<file path="src/rtl/key_event_pkg.sv">
// Shared constants for the key event decoder: FSM encoding, counter widths,
// default 1 ms prescaler terminal count and the registered event bundle.
package key_event_pkg;

    localparam int PRESC_W = 16;
    localparam int MS_W    = 12;

    localparam logic [PRESC_W-1:0] T1MS_DEFAULT = 16'd49_999;
    localparam logic [MS_W-1:0]    MS_MAX       = {MS_W{1'b1}};

    localparam logic [1:0] ST_IDLE    = 2'd0;
    localparam logic [1:0] ST_PRESSED = 2'd1;
    localparam logic [1:0] ST_LONG    = 2'd2;

    typedef struct packed {
        logic press;
        logic rel;
        logic shrt;
        logic lng;
        logic rpt;
    } key_events_t;

    // The ms counter must hold at full scale rather than wrap back to zero.
    function automatic logic [MS_W-1:0] ms_sat_inc(input logic [MS_W-1:0] v);
        return (v == MS_MAX) ? v : v + MS_W'(1);
    endfunction

endpackage

</file>
<file path="src/rtl/ms_tick_gen.sv">
// 1 ms time base: counts 0..T1MS while enabled and pulses tick on the wrap.
// Held at zero while disabled or cleared.
module ms_tick_gen
    import key_event_pkg::*;
#(
    parameter logic [PRESC_W-1:0] T1MS = T1MS_DEFAULT
) (
    input  logic clk,
    input  logic rst,
    input  logic en,
    input  logic clr,
    output logic tick
);

    logic [PRESC_W-1:0] presc_q;
    logic [PRESC_W-1:0] presc_d;

    // NOTE: every signal written here gets a default first, so no path can
    // leave it unassigned and infer a latch.
    always_comb begin
        presc_d = presc_q;
        tick    = 1'b0;
        if (clr || !en) begin
            presc_d = '0;
        end else if (presc_q == T1MS) begin
            presc_d = '0;
            tick    = 1'b1;
        end else begin
            presc_d = presc_q + PRESC_W'(1);
        end
    end

    // NOTE: state updates use non-blocking assignments so every flop samples
    // pre-edge values regardless of block ordering.
    always_ff @(posedge clk or posedge rst) begin
        if (rst) presc_q <= '0;
        else     presc_q <= presc_d;
    end

endmodule

</file>
<file path="src/rtl/key_event_decoder.sv">
// Turns a debounced key level into press/release/short/long/repeat pulses.
// Auto-repeat is built only when KEY_REPEAT_EN is defined.
module key_event_decoder
    import key_event_pkg::*;
#(
    parameter logic [PRESC_W-1:0] T1MS      = T1MS_DEFAULT,
    parameter logic [MS_W-1:0]    LONG_MS   = 12'd1000,
    parameter logic [MS_W-1:0]    REPEAT_MS = 12'd200
) (
    input  logic CLK,
    input  logic RST,
    input  logic Key_In,
    output logic Press_Pulse,
    output logic Release_Pulse,
    output logic Short_Pulse,
    output logic Long_Pulse,
    output logic Repeat_Pulse,
    output logic Key_Held
);

`ifdef KEY_REPEAT_EN
    localparam logic REPEAT_EN = 1'b1;
`else
    localparam logic REPEAT_EN = 1'b0;
`endif

    logic              key_q, key_d;
    logic              key_prev_q, key_prev_d;
    logic [1:0]        state_q, state_d;
    logic [MS_W-1:0]   ms_q, ms_d;
    key_events_t       ev_q, ev_d;
    logic              held_q, held_d;
    logic              rise, fall;
    logic              ms_clr;
    logic              tick;
    logic              presc_en;
    logic              rpt_hit;

    // Edges are taken between two registered samples, so an event is issued
    // on the edge after the first one that captured the new key level.
    assign rise    = key_q & ~key_prev_q;
    assign fall    = ~key_q & key_prev_q;
    assign rpt_hit = REPEAT_EN && (ms_q == REPEAT_MS);
    assign presc_en = (state_q != ST_IDLE);

    ms_tick_gen #(.T1MS(T1MS)) u_tick (
        .clk  (CLK),
        .rst  (RST),
        .en   (presc_en),
        .clr  (ev_d.press),
        .tick (tick)
    );

    always_comb begin
        key_d      = Key_In;
        key_prev_d = key_q;
        state_d    = state_q;
        ev_d       = '0;
        ms_clr     = 1'b0;
        // A release always beats a coincident long or repeat match.
        case (state_q)
            ST_IDLE: begin
                if (rise) begin
                    ev_d.press = 1'b1;
                    state_d    = ST_PRESSED;
                    ms_clr     = 1'b1;
                end
            end
            ST_PRESSED: begin
                if (fall) begin
                    ev_d.rel  = 1'b1;
                    ev_d.shrt = 1'b1;
                    state_d   = ST_IDLE;
                    ms_clr    = 1'b1;
                end else if (ms_q == LONG_MS) begin
                    ev_d.lng = 1'b1;
                    state_d  = ST_LONG;
                    ms_clr   = 1'b1;
                end
            end
            ST_LONG: begin
                if (fall) begin
                    ev_d.rel = 1'b1;
                    state_d  = ST_IDLE;
                    ms_clr   = 1'b1;
                end else if (rpt_hit) begin
                    ev_d.rpt = 1'b1;
                    ms_clr   = 1'b1;
                end
            end
            default: begin
                state_d = ST_IDLE;
                ms_clr  = 1'b1;
            end
        endcase
        held_d = (state_d != ST_IDLE);
    end

    always_comb begin
        ms_d = ms_q;
        if (ms_clr)    ms_d = '0;
        else if (tick) ms_d = ms_sat_inc(ms_q);
    end

    always_ff @(posedge CLK or posedge RST) begin
        if (RST) begin
            key_q      <= 1'b0;
            key_prev_q <= 1'b0;
            state_q    <= ST_IDLE;
            ms_q       <= '0;
            ev_q       <= '0;
            held_q     <= 1'b0;
        end else begin
            key_q      <= key_d;
            key_prev_q <= key_prev_d;
            state_q    <= state_d;
            ms_q       <= ms_d;
            ev_q       <= ev_d;
            held_q     <= held_d;
        end
    end

    assign Press_Pulse   = ev_q.press;
    assign Release_Pulse = ev_q.rel;
    assign Short_Pulse   = ev_q.shrt;
    assign Long_Pulse    = ev_q.lng;
    assign Repeat_Pulse  = ev_q.rpt;
    assign Key_Held      = held_q;

endmodule
</file>
<file path="config.mk">
export PLATFORM = ihp-sg13g2
export DESIGN_NAME = key_event_decoder
export DESIGN_NICKNAME = d
export VERILOG_FILES = /design/src/rtl/key_event_pkg.sv /design/src/rtl/ms_tick_gen.sv /design/src/rtl/key_event_decoder.sv
export SDC_FILE = /design/constraint.sdc
export NUM_CORES = 1
export LEC_CHECK = 0
export BUFFER_PORTS_ARGS = -buffer_cell sg13g2_buf_2
export CORE_ASPECT_RATIO = 0.9
export CORE_MARGIN = 20
export CORE_UTILIZATION = 40
export CTS_BUF_LIST = sg13g2_buf_16
export DETAILED_ROUTE_END_ITERATION = 10
export SLEW_MARGIN = 10
export SYNTH_ARGS = -nofsm -noshare
export SYNTH_HDL_FRONTEND = slang
export SYNTH_SLANG_ARGS = --single-unit
</file>
<file path="constraint.sdc">
create_clock -name CLK -period 3.3 [get_ports CLK]
set_clock_uncertainty 0.05 [all_clocks]
set_input_delay 0.165 -clock CLK [delete_from_list [all_inputs] [get_ports CLK]]
set_output_delay 0.165 -clock CLK [all_outputs]
set_load 0.05 [all_outputs]
</file>
==> impl_metrics.json, run 1 <==
{
  "synth_cell_types": 31,
  "final-setup-viol-count": 0,
  "ys_seq_elements": 37,
  "die_x_um": 137,
  "cts_resized": 0,
  "antenna_cells": 0,
  "syn_to_final_growth_pct": 14.1,
  "vdd_drop_max_uv": 1620,
  "worst-path-max-fanout": 7,
  "power.density_nw_per_um2": 320,
  "pwr-share-comb_pct": 4.2,
  "coreArea_um2": 8020,
  "worst_setup_path_end_kind": "flip-flop",
  "place.gp.congestion": 0.453,
  "pin_count": 9,
  "final_nets": 214,
  "fin_cells": 212,
  "cts_tree": "done",
  "synth_warnings": 1,
  "syn_inst": 191,
  "cap_violations": 0,
  "metal4_length_um": 83,
  "start_kind": "flip-flop",
  "grt_use_total_pct": 4.20,
  "p_leak_nw": 282,
  "grt_overflow_total": 0,
  "route.layer.metal2.wl_mm": 2.51,
  "synth_nets": 194,
  "path_class": "flip-flop to flip-flop",
  "relSlewSlack_pct": 82.8,
  "synth-seq-area-share_pct": 53.8,
  "fin_crit_sh_pct": 48.8,
  "status": "complete, no violations",
  "wire_per_inst_um": 21.9,
  "fillCellCount": 458,
  "via_per_inst": 6.18,
  "seqPwrFrac_pct": 51.5,
  "ant_nets": 0,
  "worstMarginPinSlew_ps": 432,
  "numPlacedInstances": 200,
  "n_tap_cell": 0,
  "drive_gt1_share_pct": 8.96,
  "final_cell_mix": "dfrbpq_1, nor2_1, nand2_1, inv_1",
  "holdBufCountCts": 0,
  "min_period_ps": 1610,
  "hold_path.class": "input pin to flip-flop",
  "rsz0062_at_grt": "no",
  "drtIter0Drc": 54,
  "num_vias": 1311,
  "dp_hpwl_mm": 3.36,
  "cts_buffers": 9,
  "fin_tns_setup_ps": 0,
  "power.switching_uw": 191,
  "p_sw_share_pct": 15.5,
  "cp.arrival_ps": 1600,
  "required_ps": 3290,
  "dieArea_um2": 17400,
  "grt_pass1_wl_mm": 7.96,
  "grt_pass1_vias": 1364,
  "layout_commonest_cell": "dfrbpq_1",
  "syn_area_per_cell_um2": 17.6,
  "grt_max_degree": 9,
  "io_buffers": 7,
  "row_count": 22,
  "syn-cell-area_um2": 3370,
  "fmax_mhz": 621,
  "hold_violations": 0,
  "drt-total-wl_mm": 4.64,
  "maxSlewViolCount": 0,
  "drcViolationCount": 0,
  "cts_sinks": 37,
  "drv_fanout": 0,
  "h-tree-depth": 3,
  "ys.flop_type": "dfrbpq_1",
  "p_int_mw": 1.04,
  "path_clk_slew_ps": 20,
  "clock_power_share_pct": 44.3,
  "clock_latency_ps": 160,
  "start_util_pct": 42.0,
  "postCtsSetupRepairBufs": 0,
  "die_height_um": 127,
  "clockBufferDepth": 2,
  "antenna_found_initial": 0,
  "drt_pass1_iterations": 4,
  "metal3_length_mm": 2.05,
  "root_buffer": "buf_16"
}
## stage by stage
| step | total power, mW | hold WS, ps | cell area (µm²) | util (%) | setup slack (ps) |
|---|---|---|---|---|---|
| after floorplan | 0.677 | 147 | 3370 | - | 2060 |
| after global placement | 0.691 | 171 | 3420 | 42.6 | 1790 |
| after detailed placement | 0.691 | 176 | 3420 | 42.6 | 1710 |
| after CTS | 1.24 | 31.6 | 3840 | 47.9 | 1700 |
| after global routing | 1.27 | 31.5 | 3840 | 47.9 | 1570 |
| final | 1.23 | 44.0 | 3840 | 47.9 | 1690 |
## worst max-delay path: stages (launching register included)
cell and delay [ps]:
dfrbpq_1 220, nand4_1 400, nor4_2 290, and4_1 300, and4_1 190, nor3_1 40
## layer usage
metal | up-vias | GRT usage [%] | part of all wire (%)
Metal5 | - | 0 | 0
Metal4 | 0 | 0 | 1.8
Metal3 | 14 | 6.83 | 44
Metal2 | 572 | 10.3 | 54
Metal1 | 725 | - | -
## power groups by stage
stage / registers (mW) / logic [mW] / clock network, mW
floorplan: 0.644 / 0.0335 / 0
finish: 0.634 / 0.0520 / 0.546
CTS: 0.634 / 0.0533 / 0.553
global route: 0.635 / 0.0592 / 0.573
detailed placement: 0.638 / 0.0531 / 0
global placement: 0.637 / 0.0538 / 0
## cells in the mapped netlist, drive strengths merged, types with 7 or more instances
master | number | area share (%)
a21oi | 9 | 2.4
and2 | 7 | 1.9
buf | 7 | 2.3
dfrbpq | 37 | 54
inv | 7 | 1.1
nand2 | 11 | 2.4
nand3 | 9 | 2.4
nand4 | 9 | 2.9
nor2 | 30 | 6.5
nor3 | 7 | 2.1
xnor2 | 9 | 3.9
xor2 | 9 | 3.9
## worst paths after layout
| kind | from | end | slack, ps | depth (start not counted) |
|---|---|---|---|---|
| hold reg to reg | key_prev_d | key_prev_q | 190 | 0 |
| max in group asynchronous | RST | u_tick.presc_q[8] | 2340 | 5 |
| hold / removal | Key_In | key_prev_d | 40 | 1 |
| setup / recovery | u_tick.presc_q[0] | ms_q[9] | 1690 | 5 |
| min in group asynchronous | RST | Short_Pulse | 200 | 2 |
| setup reg to reg | u_tick.presc_q[0] | ms_q[9] | 1690 | 5 |
## flip-flops by register name (all words and copies together) (netlist names)
signal,cells
Key_Held,1
Long_Pulse,1
Press_Pulse,1
Release_Pulse,1
Short_Pulse,1
key_prev_d,1
key_prev_q,1
ms_q,12
state_q,2
u_tick.presc_q,16
## layout make-up
type / count / area [µm²] / area share (%)
clock buffer: 9 / 408 / 10.6
tie: 1 / 7.26 / 0.189
sequential: 37 / 1810 / 47.1
inverter: 7 / 38.1 / 0.991
clock inverter: 3 / 16.3 / 0.425
timing repair buffer: 16 / 129 / 3.35
multi-input combinational: 139 / 1430 / 37.3
## cells by family (layout without fill, tap and decap cells)
logic type      Yosys count  after routing  synth area share (%)
compound gates           16             16                  4.74
xor+xnor                 18             18                  7.75
buf+inv                  14             35                  3.45
flops                    37             37                  53.8
mux                       2              2                  1.08
other cells               1              1                 0.215
simple gates            103            103                  29.0
(Power assumes the default switching activity.)
==> run 2, diff against run 1 <==
==> constraint.sdc (replaced) <==
create_clock -name CLK -period 1.4 [get_ports CLK]
set_clock_uncertainty 0.05 [all_clocks]
set_input_delay 0.07 -clock CLK [delete_from_list [all_inputs] [get_ports CLK]]
set_output_delay 0.07 -clock CLK [all_outputs]
set_load 0.05 [all_outputs]
==> run 2 against run 1 <==
Die area did not move. Maximum frequency grew 23%. Final cell count is 4.2% higher. Largest cell class unchanged.
==> impl_metrics.json, run 2 (synthesis gave the netlist of run 1 again) <==
{
  "dieArea_um2": 17400,
  "cts_tree": "done",
  "grt_pass1_wl_mm": 8.29,
  "rrSetupSlack_ps": 90,
  "dp_hpwl_mm": 3.53,
  "vdd_drop_max_uv": 6830,
  "final_nets": 223,
  "layout_commonest_cell": "dfrbpq_1",
  "grt_max_degree": 9,
  "clockBufferDepth": 2,
  "die_x_um": 137,
  "start_kind": "flip-flop",
  "worst_setup_path_end_kind": "flip-flop",
  "r2r_start": "u_tick.presc_q[2]",
  "pin_count": 9,
  "via_per_inst": 6.18,
  "hold_path.startpoint": "key_prev_d",
  "start_util_pct": 42.0,
  "r2r_end": "ms_q[4]",
  "r2r_cells": 6,
  "fin_crit_sh_pct": 93.7,
  "critPathCapture": "ms_q[4]",
  "hold_depth": 0,
  "worstMarginPinSlew_ps": 280,
  "place.gp.congestion": 0.453,
  "drtIter0Drc": 53,
  "route.layer.metal2.wl_mm": 2.50,
  "metal3_length_mm": 2.25,
  "relSlewSlack_pct": 88.8,
  "fmax_mhz": 763,
  "die_height_um": 127,
  "coreArea_um2": 8020,
  "cts_buffers": 9,
  "drt_pass1_iterations": 4,
  "ant_nets": 0,
  "reg_top3": "u_tick.presc_q: 16 flops, ms_q: 12 flops, state_q: 2 flops",
  "required_ps": 1380,
  "drv_fanout": 0,
  "cts_sinks": 37,
  "status": "complete, no violations",
  "num_vias": 1366,
  "maxSlewViolCount": 0,
  "drt-total-wl_mm": 4.79,
  "hold_violations": 0,
  "syn_to_final_growth_pct": 16.5,
  "row_count": 22,
  "worst-path-max-fanout": 4,
  "io_buffers": 7,
  "cp-startpoint": "u_tick.presc_q[2]",
  "grt_pass1_vias": 1437,
  "drive_gt1_share_pct": 9.95,
  "cp.arrival_ps": 1290,
  "metal4_length_um": 39,
  "fillCellCount": 471,
  "fin_tns_setup_ps": 0,
  "final-setup-viol-count": 0,
  "top_register": "u_tick.presc_q",
  "rsz0062_at_grt": "no",
  "drcViolationCount": 0,
  "clock_latency_ps": 160,
  "grt_overflow_total": 0,
  "h-tree-depth": 3,
  "root_buffer": "buf_16",
  "p_leak_nw": 276,
  "hold_path.class": "flip-flop to flip-flop",
  "grt_use_total_pct": 4.37,
  "cap_violations": 0,
  "antenna_cells": 0,
  "hold_ws_ps": 175,
  "path_clk_slew_ps": 20,
  "antenna_found_initial": 0,
  "power.density_nw_per_um2": 741,
  "largest_register_ffs": 16,
  "wire_per_inst_um": 21.7,
  "path_class": "flip-flop to flip-flop",
  "min_period_ps": 1310,
  "n_tap_cell": 0,
  "final_cell_mix": "dfrbpq_1, nor2_1, buf_1, nand2_1"
}
[run 2: cell count changes in the layout (fill, tap and decap cells not counted), sizes merged]
cell / before / now
buf: 25 / 33
dlygate4sd3: 0 / 1
[run 2: how the worst min path moves through the flow]
stage	end	slack, ps
floorplan	key_prev_d	50
global placement	key_prev_d	110
detailed placement	key_prev_d	110
CTS	key_prev_q	180
global route	key_prev_q	200
finish	key_prev_q	180
[run 2: final cells by class]
| type | instances | area [µm²] | area share, % |
|---|---|---|---|
| Sequential cell | 37 | 1810 | 46.2 |
| Clock inverter | 3 | 16.3 | 0.416 |
| Timing Repair Buffer | 25 | 209 | 5.32 |
| Clock buffer | 9 | 408 | 10.4 |
| Multi-Input combinational cell | 139 | 1430 | 36.5 |
| Inverter | 7 | 38.1 | 0.971 |
| Tie cell | 1 | 7.26 | 0.185 |
[run 2: layer usage]
metal	share of wire (%)	GRT usage, %	vias up
Metal1	-	-	746
Metal2	52	9.88	599
Metal3	47	7.80	19
Metal4	0.81	0	2
Metal5	0.021	0	-
[run 2: stage by stage]
stage	instances	area, µm²	util (%)	total power, mW	worst slack (ps)
floorplan	191	3370	-	1.60	165
global placement	207	3470	43.3	1.64	115
detailed placement	207	3470	43.3	1.64	99.1
CTS	220	3920	48.8	2.94	83.9
global route	221	3920	48.9	3.01	10.3
finish	221	3920	48.9	2.91	88.8
[run 2: critical path, stage by stage (launching register included)]
cell and delay [ps]:
dfrbpq_1 210, nand4_1 120, buf_2 110, or4_1 250, nor4_1 180, mux2_1 200, nor2_1 60
[run 2: what timing repair did]
item | in CTS | in global routing
setup endpoints to repair | 0 | 7
hold buffers | 1 | 0
gates resized for setup | 0 | 0
setup buffers | 0 | 1
hold endpoints to repair | 1 | 0
[run 2: report_power, final]
part	internal, mW	switching, mW
clock network	0.938	0.342
registers	1.48	0.0163
logic	0.0441	0.0915
==> run 3, diff against run 2 <==
--- a/config.mk
+++ b/config.mk
@@ -5,7 +5,7 @@
 export SDC_FILE = /design/constraint.sdc
 export NUM_CORES = 1
 export LEC_CHECK = 0
-export BUFFER_PORTS_ARGS = -buffer_cell sg13g2_buf_2
+export BUFFER_PORTS_ARGS = -buffer_cell sg13g2_buf_1
 export CORE_ASPECT_RATIO = 0.9
 export CORE_MARGIN = 20
 export CORE_UTILIZATION = 40
==> run 3 against run 2 <==
Flip-flop and latch count did not move. Critical path depth did not move. Sequential power barely moved. Utilization rose by 0.23 points. Critical path type unchanged. Largest cell class unchanged.
==> impl_metrics.json, run 3 (synthesis gave the netlist of run 1 again) <==
{
  "status": "complete, no violations",
  "path_delay_family": "simple AND/OR/NAND/NOR gates",
  "grt_use_total_pct": 4.53,
  "dp_hpwl_mm": 3.52,
  "grt_max_degree": 9,
  "clock_latency_ps": 160,
  "worstMarginPinSlew_ps": 309,
  "cp.arrival_ps": 1300,
  "route.layer.metal2.wl_mm": 2.80,
  "maxSlewViolCount": 0,
  "fmax_mhz": 764,
  "multiInputGateArea_um2": 1450,
  "dieArea_um2": 17400,
  "die_height_um": 127,
  "worst_setup_path_end_kind": "flip-flop",
  "start_kind": "flip-flop",
  "hold_path.class": "input pin to async pin",
  "total_power_mw": 2.93,
  "required_ps": 1390,
  "grt_overflow_total": 0,
  "metal4_length_um": 27,
  "antenna_cells": 0,
  "min_period_ps": 1310,
  "row_count": 22,
  "fin_util_pct": 49.1,
  "die_x_um": 137,
  "rsz0062_at_grt": "no",
  "cts_sinks": 37,
  "drv_fanout": 0,
  "power.density_nw_per_um2": 742,
  "max_stage_delay_ps": 280,
  "h-tree-depth": 3,
  "path_clk_slew_ps": 20,
  "n_tap_cell": 0,
  "metal3_length_mm": 2.20,
  "wire_per_inst_um": 22.8,
  "start_util_pct": 42.0,
  "top_register": "u_tick.presc_q",
  "cap_violations": 0,
  "slowest_stage": "and4_2",
  "relSlewSlack_pct": 87.7,
  "via_per_inst": 6.23,
  "hold_violations": 0,
  "fin_crit_sh_pct": 93.5,
  "place_ws_ps": 49.6,
  "syn_to_final_growth_pct": 17.0,
  "cts_tree": "done",
  "grt_pass1_vias": 1435,
  "drive_gt1_share_pct": 8.60,
  "cp_cell_sequence": "nand4_1 -> buf_2 -> nor4_2 -> and4_2 -> and4_1 -> nor3_1",
  "reg_top3": "u_tick.presc_q: 16 flops, ms_q: 12 flops, state_q: 2 flops",
  "drtIter0Drc": 76,
  "largest_register_ffs": 16,
  "fin_tns_setup_ps": 0,
  "drt_pass1_iterations": 4,
  "p_leak_nw": 276,
  "ant_nets": 0,
  "cp_num_buf_inv": 1,
  "num_vias": 1376,
  "cts_buffers": 9,
  "antenna_found_initial": 0,
  "pin_count": 9,
  "ff_latch_area_um2": 1810,
  "drt-total-wl_mm": 5.03,
  "grt_pass1_wl_mm": 8.55,
  "final_cell_mix": "dfrbpq_1, nor2_1, buf_1, nand2_1, inv_1",
  "fillCellCount": 467,
  "final-setup-viol-count": 0,
  "vdd_drop_max_uv": 5020,
  "final_nets": 223,
  "root_buffer": "buf_16",
  "layout_commonest_cell": "dfrbpq_1",
  "drcViolationCount": 0,
  "path_class": "flip-flop to flip-flop",
  "worst-path-max-fanout": 7,
  "coreArea_um2": 8020,
  "place.gp.congestion": 0.453,
  "clockBufferDepth": 2,
  "worst_slack_ps": 90.4,
  "io_buffers": 7
}
-- run 3: cell types whose count changed in the layout (fill, tap and decap cells not counted) --
cell / before / now
buf_2: 10 / 4
buf_1: 14 / 19
and4_1: 6 / 5
and4_2: 0 / 1
buf_8: 0 / 1
nor4_1: 4 / 3
nor4_2: 2 / 3
-- run 3: layer usage --
metal | track usage, % | vias to the layer above | share of wire (%)
Metal1 | - | 746 | -
Metal2 | 11.1 | 622 | 56
Metal3 | 7.42 | 8 | 44
Metal4 | 0 | 0 | 0.54
Metal5 | 0 | - | 0
-- run 3: per-stage QoR --
| stage | cells | area [µm²] | hold slack, ps |
|---|---|---|---|
| 2_1_floorplan | 191 | 3370 | 52.2 |
| 3_3_place_gp | 207 | 3480 | 105 |
| 3_5_place_dp | 207 | 3480 | 106 |
| 4_1_cts | 220 | 3920 | 157 |
| 5_1_grt | 221 | 3940 | 166 |
| 6_report | 221 | 3940 | 163 |
-- run 3: final timing paths --
check | startpoint | endpoint | slack, ps | depth (start not counted)
max | u_tick.presc_q[2] | ms_q[10] | 90 | 6
min | RST | Short_Pulse | 160 | 2
max reg2reg | u_tick.presc_q[2] | ms_q[10] | 90 | 6
min reg2reg | key_prev_d | key_prev_q | 180 | 0
max in group asynchronous | RST | u_tick.presc_q[9] | 770 | 4
min in group CLK | key_prev_d | key_prev_q | 180 | 0
-- run 3: where the power goes --
part	internal, mW	switching [mW]
clock network	0.938	0.355
logic	0.0461	0.0939
registers	1.48	0.0170
-- run 3: cell type report --
type,instances,share of cell area (%)
clock buffers,9,10.4
clock inverters,3,0.414
inverters,7,0.966
multi-input cells,139,36.7
flip-flops and latches,37,46.0
tie cells,1,0.184
repair buffers,25,5.43
-- run 3: timing repair --
action                     in CTS  in global routing
setup buffers                   0                  1
setup endpoints to repair       0                 12
hold endpoints to repair        1                  0
gates resized for setup         0                  2
hold buffers                    1                  0
